`config.mk`:
```
export PLATFORM = asap7
export DESIGN_NAME = cve2_sleep_ctrl
export DESIGN_NICKNAME = d
export VERILOG_FILES = /design/src/rtl/cve2_sleep_ctrl_pkg.sv /design/src/rtl/cve2_clock_gate.sv /design/src/rtl/cve2_wake_sync.sv /design/src/rtl/cve2_sleep_ctrl.sv
export SDC_FILE = /design/constraint.sdc
export NUM_CORES = 1
export LEC_CHECK = 0
export ABC_AREA = 0
export BUFFER_PORTS_ARGS = -buffer_cell BUFx2_ASAP7_75t_R
export CELL_PAD_IN_SITES_DETAIL_PLACEMENT = 1
export CELL_PAD_IN_SITES_GLOBAL_PLACEMENT = 1
export CORE_ASPECT_RATIO = 0.8
export CORE_UTILIZATION = 36
export CORNER = BC
export CTS_CLUSTER_DIAMETER = 8
export DETAILED_ROUTE_END_ITERATION = 6
export PLACE_DENSITY = 0.89
export SYNTH_ARGS = -nofsm -noshare
export SYNTH_HDL_FRONTEND = slang
export SYNTH_SLANG_ARGS = --single-unit
```
`constraint.sdc`:
```
# times in ps, capacitances in fF
create_clock -name clk_i -period 270 [get_ports clk_i]
set_input_delay 27 -clock clk_i [delete_from_list [all_inputs] [get_ports clk_i]]
set_output_delay 27 -clock clk_i [all_outputs]
set_load 0.5 [all_outputs]
```
`src/rtl/cve2_sleep_ctrl_pkg.sv`:
```
// Shared types for the sleep/wake controller: FSM state encoding and stats width.
package cve2_sleep_ctrl_pkg;

  typedef enum logic [1:0] {
    ACTIVE    = 2'd0,
    IDLE_HOLD = 2'd1,
    SLEEP     = 2'd2
  } sleep_state_e;

  localparam int unsigned SLEEP_STATS_W = 32;

  // Idle-hold counter width; never below one bit so the zero-hold build still elaborates.
  function automatic int unsigned hold_cnt_w(input int unsigned hold_cycles);
    int unsigned w;
    w = 0;
    while ((1 << w) < (hold_cycles + 1)) w++;
    return (w < 1) ? 1 : w;
  endfunction

endpackage

```
`src/rtl/cve2_clock_gate.sv`:
```
// Latch-based clock gate: enable captured while clk_i is low, scan enable forces the clock on.
module cve2_clock_gate (
  input  logic clk_i,
  input  logic en_i,
  input  logic scan_cg_en_i,
  output logic clk_o
);

  logic en_latch;

  always_latch begin
    if (!clk_i) begin
      en_latch <= en_i | scan_cg_en_i;
    end
  end

  assign clk_o = en_latch & clk_i;

endmodule

```
`src/rtl/cve2_wake_sync.sv`:
```
// Two-flop vector synchroniser for asynchronous wake levels, async active-low reset.
module cve2_wake_sync #(
  parameter int unsigned Width = 1
) (
  input  logic             clk_i,
  input  logic             rst_ni,
  input  logic [Width-1:0] d_i,
  output logic [Width-1:0] q_o
);

  logic [Width-1:0] sync_p0;
  logic [Width-1:0] sync_p1;

  always_ff @(posedge clk_i or negedge rst_ni) begin
    if (!rst_ni) begin
      sync_p0 <= '0;
      sync_p1 <= '0;
    end else begin
      sync_p0 <= d_i;
      sync_p1 <= sync_p0;
    end
  end

  assign q_o = sync_p1;

endmodule

```
`src/rtl/cve2_sleep_ctrl.sv`:
```
// Sleep/wake controller with idle hysteresis, maskable wake sources and wake-cause capture.
// Optional gated-cycle statistics counter enabled by defining CVE2_SLEEP_STATS_EN.
module cve2_sleep_ctrl
  import cve2_sleep_ctrl_pkg::*;
#(
  parameter int unsigned NumWakeSrc     = 4,
  parameter int unsigned IdleHoldCycles = 2,
  parameter bit          WakeSync       = 1'b1
) (
  input  logic                     clk_i,
  input  logic                     rst_ni,
  input  logic                     test_en_i,
  input  logic                     core_busy_i,
  input  logic [NumWakeSrc-1:0]    wake_i,
  input  logic [NumWakeSrc-1:0]    wake_mask_i,
  input  logic                     irq_nm_i,
  input  logic                     debug_req_i,
  output logic                     clk_o,
  output logic                     clk_en_o,
  output logic                     core_sleep_o,
  output logic [1:0]               sleep_state_o,
  output logic [NumWakeSrc+1:0]    wake_cause_o,
  output logic [SLEEP_STATS_W-1:0] sleep_cycles_o
);

  localparam int unsigned CntW = hold_cnt_w(IdleHoldCycles);
  localparam logic [CntW-1:0] HoldLoad =
    CntW'((IdleHoldCycles > 0) ? IdleHoldCycles - 1 : 0);

  logic [NumWakeSrc-1:0] wake_s;
  logic [NumWakeSrc-1:0] wake_masked;
  logic                  wake_any;

  sleep_state_e          state_q, state_d;
  logic [CntW-1:0]       cnt_q, cnt_d;
  logic [NumWakeSrc+1:0] cause_q, cause_d;

  // nmi and debug bypass the synchroniser so they never pay its latency
  if (WakeSync) begin : g_sync
    cve2_wake_sync #(
      .Width (NumWakeSrc)
    ) u_wake_sync (
      .clk_i  (clk_i),
      .rst_ni (rst_ni),
      .d_i    (wake_i),
      .q_o    (wake_s)
    );
  end else begin : g_nosync
    assign wake_s = wake_i;
  end

  assign wake_masked = wake_s & wake_mask_i;
  assign wake_any    = (|wake_masked) | irq_nm_i | debug_req_i;

  always_ff @(posedge clk_i or negedge rst_ni) begin
    if (!rst_ni) begin
      state_q <= ACTIVE;
      cnt_q   <= '0;
      cause_q <= '0;
    end else begin
      state_q <= state_d;
      cnt_q   <= cnt_d;
      cause_q <= cause_d;
    end
  end

  always_comb begin
    state_d = state_q;
    cnt_d   = cnt_q;
    cause_d = cause_q;
    unique case (state_q)
      ACTIVE: begin
        if (!core_busy_i && !wake_any) begin
          if (IdleHoldCycles == 0) begin
            state_d = SLEEP;
          end else begin
            state_d = IDLE_HOLD;
            cnt_d   = HoldLoad;
          end
        end
      end
      IDLE_HOLD: begin
        // Activity beats a counter that expires in the same cycle.
        if (core_busy_i || wake_any) begin
          state_d = ACTIVE;
        end else if (cnt_q == '0) begin
          state_d = SLEEP;
        end else begin
          cnt_d = cnt_q - CntW'(1);
        end
      end
      SLEEP: begin
        if (wake_any || core_busy_i) begin
          state_d = ACTIVE;
          cause_d = {debug_req_i, irq_nm_i, wake_masked};
        end
      end
      default: state_d = ACTIVE;
    endcase
  end

  // Clock resumes combinationally with the wake, ahead of the state change.
  always_comb begin
    clk_en_o = (state_q != SLEEP) | wake_any;
  end

  assign core_sleep_o  = ~clk_en_o;
  assign sleep_state_o = state_q;
  assign wake_cause_o  = cause_q;

  cve2_clock_gate u_clock_gate (
    .clk_i        (clk_i),
    .en_i         (clk_en_o),
    .scan_cg_en_i (test_en_i),
    .clk_o        (clk_o)
  );

`ifdef CVE2_SLEEP_STATS_EN
  logic [SLEEP_STATS_W-1:0] sleep_cycles_q;

  always_ff @(posedge clk_i or negedge rst_ni) begin
    if (!rst_ni) begin
      sleep_cycles_q <= '0;
    end else if (!clk_en_o && (sleep_cycles_q != '1)) begin
      sleep_cycles_q <= sleep_cycles_q + SLEEP_STATS_W'(1);
    end
  end

  assign sleep_cycles_o = sleep_cycles_q;
`else
  assign sleep_cycles_o = '0;
`endif

endmodule
```
==> reports/qor.csv, run 1 <==
metric;value;unit
Crit path required time;243;ps
Via Count;994;
TNS Setup;0;ps
worst reg2reg path depth;4;
CP Class;latch2out;
Fill cells;296;
Port Buf Inserts;24;
Worst VDD drop;2.423;mV
vias per inst;4.733;
clk slew on worst S/H paths;26;ps
Core Area;34.90;sq um
drt initial violations;32;
outcome;complete, no violations;
Fin Clk Skew;2.435;ps
crit path from;u_clock_gate.en_latch;
headroom to the max-slew limit;0.8261;
pin count of the biggest net entering global routing;19;
Finished Layout Cells;210;
Synth cell types;22;
total number of yosys warnings;1;
drt total wl;304;um
RSZ-0062 raised after global routing;true;
final-report hold violation count;0;
post-place setup slack;10.61;ps
Die X;8.846;um
initial core utilization;0.3868;
mapped cell area;13.50;sq um
Hold Path Class;in2reg;
Least-Margin Pin Slew;55.63;ps
WL per Instance;1.448;um
worst-skew pair later-pin latency;46;ps
FP Rows;19;
worst r2r src;g_sync.u_wake_sync.q_o[3];
Post-CTS Setup Inserts;0;
most common flop cell mapped by yosys;DFFASRHQNx1;
area grow syn2layout;35.96;%
CTS tree;done;
first-pass GRT wire length;497;um
syn avg cell area;0.1324;sq um
multi-input logic area;3.091;sq um
number of max-cap violations;0;
drt first pass iters;2;
Post-DRT Antenna Nets;0;
Synth Instances;102;
Max Slew Vio Count;0;
Crit. End Element;output port;
start point of the worst hold path;debug_req_i;
num ports;57;
DPL Wire Length;234.2;um
total power;0.0001920;W
WP data arrival;242;ps
total gr overflow;0;
RePlAce Congestion;0.4879;
maximum fanout along the worst path;1;
LEAKAGE;7.510;nW
layout cell share with drive strength beyond 1;0.3779;
Async SR Flop Fraction;0.9474;
Die ar.;66.14;sq um
register area;7.042;sq um
Final WS setup;1.002;ps
Post-route DRC;0;
final setup fails;0;
vias in the first global route;1131;
placed cells;181;
Hold Path Depth;4;
Nets;187;
Seq cells post-synth;19;
pwr/cell area;10460;mW/mm^2
startpoint class of the critical path;latch;
die height;7.477;um
GRT Util Overall;0.06239;
Antenna diodes;0;
worst max-delay path: stages, from the launching register on:
cell and delay [ps]:
DLLx1 34, AND2x2 14, BUFx3 12
final timing paths:
path / end / slack (ps)
max: clk_o / 1
min: wake_cause_o[5] / 3
max reg2reg: u_clock_gate.en_latch / 3
min reg2reg: g_sync.u_wake_sync.q_o[1] / 32
max in group asynchronous: wake_cause_o[5] / 250
min in group asynchronous: g_sync.u_wake_sync.sync_p0[3] / 6
stage by stage:
step / cell area (sq um) / hold slack (ps) / utilization
2_1_floorplan: 15.60 / 10.10 / -
3_3_place_gp: 16.21 / 28.04 / 0.4645
3_5_place_dp: 16.21 / 28.15 / 0.4645
4_1_cts: 18.34 / 2.835 / 0.5255
5_1_grt: 18.36 / 3.866 / 0.5259
6_report: 18.36 / 3.416 / 0.5259
cells by family (layout without fill, tap and decap cells):
| group | after synthesis | count (layout) | synth area share |
|---|---|---|---|
| buffers and inverters | 53 | 75 | 0.2430 |
| other | 2 | 50 | 0.006479 |
| AO/OA/AOI/OAI | 15 | 15 | 0.1393 |
| latches | 1 | 1 | 0.01620 |
| AND/OR/NAND/NOR | 13 | 13 | 0.08963 |
| flip-flops | 18 | 18 | 0.5054 |
Yosys cell counts (2+ instances only):
cell type / n / area [sq um]
AND2x2: 2 / 0.1750
AO32x1: 5 / 0.5832
NAND2x1: 2 / 0.1750
INVx2: 2 / 0.1166
INVx1: 19 / 0.8311
AO21x1: 3 / 0.2624
AOI211x1: 2 / 0.3499
BUFx2: 32 / 2.333
OR2x2: 2 / 0.1750
AOI21x1: 2 / 0.2333
AND3x1: 2 / 0.1750
NOR2x1: 2 / 0.1750
DFFASRHQNx1: 18 / 6.823
flip-flops by register name, indices dropped and copies added (netlist names):
register,cells
sleep_state_o,2
cnt_q,2
g_sync.u_wake_sync.q_o,4
g_sync.u_wake_sync.sync_p0,4
wake_cause_o,6
u_clock_gate.en_latch,1
power by group:
group / total, W / internal [W] / switching [W]
registers: 0.0000775 / 0.0000757 / 0.00000182
clock network: 0.0000882 / 0.0000443 / 0.0000439
logic: 0.0000262 / 0.0000119 / 0.0000143
cell usage in the layout, fill, tap and decap left out, drive strengths merged:
| cell type | instances |
|---|---|
| AND2 | 2 |
| AND3 | 2 |
| AND5 | 1 |
| AO21 | 3 |
| AO222 | 1 |
| AO32 | 5 |
| AOI21 | 2 |
| AOI211 | 2 |
| BUF | 53 |
| DFFASRHQN | 18 |
| DLL | 1 |
| INV | 22 |
| NAND2 | 2 |
| NOR2 | 2 |
| OA21 | 1 |
| OA222 | 1 |
| OR2 | 2 |
| OR3 | 1 |
| OR4 | 1 |
| TIEHI | 18 |
| TIELO | 32 |
final cells by class:
type / instances / area share
clock inverter: 1 / 0.004766
timing repair buffer: 46 / 0.1835
multi-input combinational: 28 / 0.1684
inverter: 21 / 0.05163
tap: 38 / 0.06037
clock buffer: 7 / 0.02859
sequential: 19 / 0.3836
tie: 50 / 0.1191
per-layer routing:
| layer | track usage | vias up | routed length, um |
|---|---|---|---|
| M4 | 0.04771 | 38 | 42 |
| M3 | 0.1250 | 93 | 154 |
| M5 | 0.03488 | 0 | 20 |
| M1 | - | 381 | - |
| M2 | 0.1008 | 482 | 87 |
| M6 | 0 | 0 | 0 |
| M7 | 0 | - | 0 |
timing repair:
| action | 4_1_cts | 5_1_grt |
|---|---|---|
| hold endpoints to repair | 31 | 0 |
| gates resized for setup | 0 | 1 |
| pin swaps | 1 | 0 |
| setup endpoints to repair | 2 | 2 |
| hold buffers | 22 | 0 |
Note: power is estimated with default switching activity, not from simulation.
==> inputs of run 2 (changes only) <==
--- a/config.mk
+++ b/config.mk
@@ -14,7 +14,7 @@
 export CORNER = BC
 export CTS_CLUSTER_DIAMETER = 8
 export DETAILED_ROUTE_END_ITERATION = 6
-export PLACE_DENSITY = 0.89
+export PLACE_DENSITY_LB_ADDON = 0.1
 export SYNTH_ARGS = -nofsm -noshare
 export SYNTH_HDL_FRONTEND = slang
 export SYNTH_SLANG_ARGS = --single-unit
==> reports/qor.csv, run 2 (synthesis gave the netlist of run 1 again) <==
metric;value;unit
Fin Clk Skew;2.995;ps
Post-DRT Antenna Nets;0;
highest metal used;M5;
buffers plus inverters on the worst setup path;1;
pin count of the biggest net entering global routing;19;
Max Slew Vio Count;0;
WL per Instance;1.457;um
vias in the first global route;1092;
clk slew on worst S/H paths;27;ps
CP Class;latch2out;
max reg flops;6;
M4 routed WL;48;um
maximum fanout along the worst path;1;
Worst path top cell family by delay;latches;
Hold Worst Slack;2.674;ps
Worst path max stage delay;35;ps
WP data arrival;243;ps
initial core utilization;0.3868;
FP Rows;19;
die height;7.477;um
R2R setup slack;4;ps
DPL Wire Length;233.2;um
total gr overflow;0;
Port Buf Inserts;24;
Post-route DRC;0;
Crit. End Element;output port;
Crit path required time;243;ps
drt first pass iters;2;
layout cell share with drive strength beyond 1;0.3779;
Nets;187;
Core Area;34.90;sq um
RePlAce Congestion;0.4983;
num ports;57;
CP max stage cell;DLLx1;
Least-Margin Pin Slew;60.06;ps
final-report hold violation count;0;
most common cell after layout, fill and taps aside;BUFx2;
vias per inst;4.776;
design area;18.36;sq um
Hold Path Class;in2reg;
GRT Util Overall;0.06079;
Routed M2 length;104;um
violations in the final reports;setup timing;
pwr/cell area;10540;mW/mm^2
number of max-cap violations;0;
first-pass GRT wire length;487;um
area grow syn2layout;35.96;%
startpoint class of the critical path;latch;
Die ar.;66.14;sq um
final setup fails;2;
LEAKAGE;7.510;nW
RSZ-0062 raised after global routing;true;
Via Count;1003;
Antenna diodes;0;
headroom to the max-slew limit;0.8123;
most frequent cells in the layout;BUFx2, TIELOx1, INVx1, DFFASRHQNx1, TIEHIx1;
worst-skew pair later-pin latency;47;ps
outcome;complete, but fails checks;
drt initial violations;14;
Post-CTS Setup Inserts;0;
Final WS setup;-0.3655;ps
TNS Setup;-0.3655;ps
wire length on M3;138;um
Placement Cell Area;16.21;sq um
drt total wl;306;um
Worst VDD drop;2.917;mV
CTS tree;done;
total power;0.0001934;W
worst path cell trace;AND2x2, BUFx3;
Die X;8.846;um
==> run 2: routing by layer <==
layer,track usage,up-vias
M1,-,381
M2,0.1034,518
M3,0.1141,77
M4,0.05838,27
M5,0.02649,0
M6,0,0
M7,0,-
==> run 2: power by group <==
part / leakage, nW / switching [W] / internal, W / total (W)
Combinational: 4.90 / 0.0000141 / 0.0000119 / 0.0000260
Clock: 0.493 / 0.0000454 / 0.0000444 / 0.0000898
Sequential: 2.12 / 0.00000188 / 0.0000757 / 0.0000776
Total: 7.51 / 0.0000614 / 0.000132 / 0.000193
==> run 2: area by class of cell <==
cell class | count | area [sq um]
Timing Repair Buffer | 46 | 3.368
Clock inverter | 1 | 0.08748
Inverter | 21 | 0.9477
Tie cell | 50 | 2.187
Multi-Input combinational cell | 28 | 3.091
Clock buffer | 7 | 0.5249
Sequential cell | 19 | 7.042
Tap cell | 38 | 1.108
Fill cell | 287 | 16.55
==> run 2: what timing repair did <==
action,CTS,global route
setup endpoints to repair,2,2
hold buffers,22,0
gates resized for setup,1,0
hold endpoints to repair,31,0
pin swaps,1,0
==> run 2: worst paths after layout <==
kind	to	startpoint	cells after the start
max	clk_o	u_clock_gate.en_latch	2
min	wake_cause_o[5]	debug_req_i	4
max reg2reg	u_clock_gate.en_latch	g_sync.u_wake_sync.q_o[1]	4
min reg2reg	g_sync.u_wake_sync.q_o[2]	g_sync.u_wake_sync.sync_p0[2]	1
max in group asynchronous	wake_cause_o[0]	rst_ni	3
min in group asynchronous	wake_cause_o[4]	rst_ni	3
==> run 2: worst register-to-register path, stage delays in order, from the launching register on <==
cell         delay, ps
DFFASRHQNx1         46
INVx1               10
AO222x2             31
OR3x2               26
OR2x2               17
==> run 2: metrics by stage <==
| stage | std cells | setup WS (ps) | utilization |
|---|---|---|---|
| 2_1_floorplan | 150 | 15.40 | - |
| 5_1_grt | 210 | -3.259 | 0.5259 |
| 4_1_cts | 210 | -0.6075 | 0.5259 |
| 3_5_place_dp | 181 | 11.62 | 0.4645 |
| 3_3_place_gp | 181 | 13.33 | 0.4645 |
| 6_report | 210 | -0.3655 | 0.5259 |
==> inputs of run 3 (changes only) <==
--- a/config.mk
+++ b/config.mk
@@ -14,7 +14,7 @@
 export CORNER = BC
 export CTS_CLUSTER_DIAMETER = 8
 export DETAILED_ROUTE_END_ITERATION = 6
-export PLACE_DENSITY_LB_ADDON = 0.1
+export PLACE_DENSITY = 0.88
 export SYNTH_ARGS = -nofsm -noshare
 export SYNTH_HDL_FRONTEND = slang
 export SYNTH_SLANG_ARGS = --single-unit
==> reports/qor.csv, run 3 (synthesis gave the netlist of run 1 again) <==
metric;value;unit
outcome;complete, no violations;
Crit. End Element;output port;
num ports;57;
RSZ-0062 raised after global routing;true;
layout cell share with drive strength beyond 1;0.3779;
wire length on M3;132;um
startpoint class of the critical path;latch;
pin count of the biggest net entering global routing;19;
M4 routed WL;39;um
drt total wl;286;um
Hold Worst Slack;2.965;ps
Finished Layout Cells;210;
Port Buf Inserts;24;
Nets;187;
buffers plus inverters on the worst setup path;1;
Post-route DRC;0;
LEAKAGE;7.510;nW
Worst path max stage delay;34;ps
worst-skew pair later-pin latency;47;ps
WP data arrival;242;ps
headroom to the max-slew limit;0.8275;
Fin Clk Skew;2.379;ps
final-report hold violation count;0;
die height;7.477;um
Via Count;1001;
Core Area;34.90;sq um
Die ar.;66.14;sq um
DPL Wire Length;227.6;um
most common cell after layout, fill and taps aside;BUFx2;
CP max stage cell;DLLx1;
Final Util;0.5259;
initial core utilization;0.3868;
Worst path top cell family by delay;latches;
vias in the first global route;1073;
clk slew on worst S/H paths;27;ps
Crit path required time;243;ps
first-pass GRT wire length;470;um
Routed M2 length;93;um
maximum fanout along the worst path;1;
Antenna diodes;0;
TNS Setup;0;ps
GRT Util Overall;0.05966;
CTS tree;done;
drt initial violations;21;
Die X;8.846;um
Hold Path Class;in2reg;
Post-DRT Antenna Nets;0;
vias per inst;4.767;
placed cells;181;
Least-Margin Pin Slew;55.19;ps
Max Slew Vio Count;0;
WL per Instance;1.362;um
FP Rows;19;
worst path cell trace;AND2x2, BUFx3;
max reg flops;6;
most frequent cells in the layout;BUFx2, TIELOx1, INVx1, DFFASRHQNx1, TIEHIx1;
total gr overflow;0;
final setup fails;0;
pwr/cell area;10510;mW/mm^2
RePlAce Congestion;0.4862;
Worst VDD drop;2.619;mV
CP Class;latch2out;
number of max-cap violations;0;
drt first pass iters;4;
area grow syn2layout;35.96;%
==> run 3: cell counts in the layout (fill, tap and decap cells not counted) <==
Identical to the previous run, type by type.
==> run 3: power by group <==
group | switching (W) | total, W | internal (W)
Clock | 0.0000450 | 0.0000894 | 0.0000444
Sequential | 0.00000179 | 0.0000775 | 0.0000757
Combinational | 0.0000141 | 0.0000260 | 0.0000119
==> run 3: timing repair <==
action	4_1_cts	5_1_grt
hold buffers	22	0
endpoints found under the hold margin	31	0
endpoints found under the setup margin	2	2
setup buffers	0	0
gates resized for setup	1	0
pin swaps	1	0
==> run 3: final timing paths <==
kind / startpoint / to / slack [ps] / cells past startpoint
worst max-delay path: u_clock_gate.en_latch / clk_o / 0.6 / 2
worst min-delay path: debug_req_i / wake_cause_o[5] / 3 / 4
worst max register to register: g_sync.u_wake_sync.q_o[1] / u_clock_gate.en_latch / 3 / 4
worst min register to register: g_sync.u_wake_sync.sync_p0[0] / g_sync.u_wake_sync.q_o[0] / 32 / 1
max in group asynchronous: rst_ni / wake_cause_o[5] / 251 / 3
min in group asynchronous: rst_ni / g_sync.u_wake_sync.sync_p0[0] / 4 / 3
==> run 3: through the flow <==
| step | setup WS [ps] | area, sq um | power [W] |
|---|---|---|---|
| detailed placement | 11.41 | 16.21 | 0.0001107 |
| CTS | 0.1701 | 18.36 | 0.0001924 |
| global route | -3.499 | 18.36 | 0.0002012 |
| global placement | 13.68 | 16.21 | 0.0001102 |
| floorplan | 15.40 | 15.60 | 0.0001056 |
| finish | 0.5824 | 18.36 | 0.0001930 |
==> run 3: per-layer routing <==
| metal | vias to the layer above | track usage | share of wire |
|---|---|---|---|
| M2 | 493 | 0.09405 | 0.33 |
| M3 | 88 | 0.1122 | 0.46 |
| M4 | 39 | 0.05148 | 0.14 |
| M6 | 0 | 0 | 0 |
| M1 | 381 | - | - |
| M5 | 0 | 0.04005 | 0.077 |
| M7 | - | 0 | 0 |
==> run 3: worst reg2reg max path: cells and delay by family (launching register included) <==
family | cells | stage delay, ps
DFF | 1 | 46
AOI/OAI and AO/OA | 1 | 31
and+or+nand+nor | 2 | 43
buffers and inverters | 1 | 10
==> run 3: area by class of cell <==
type,instances,area (sq um)
tie,50,2.187
fill,279,16.55
tap,38,1.108
clock buffer,7,0.5249
sequential,19,7.042
inverter,21,0.9477
multi-input combinational,28,3.091
clock inverter,1,0.08748
timing repair buffer,46,3.368
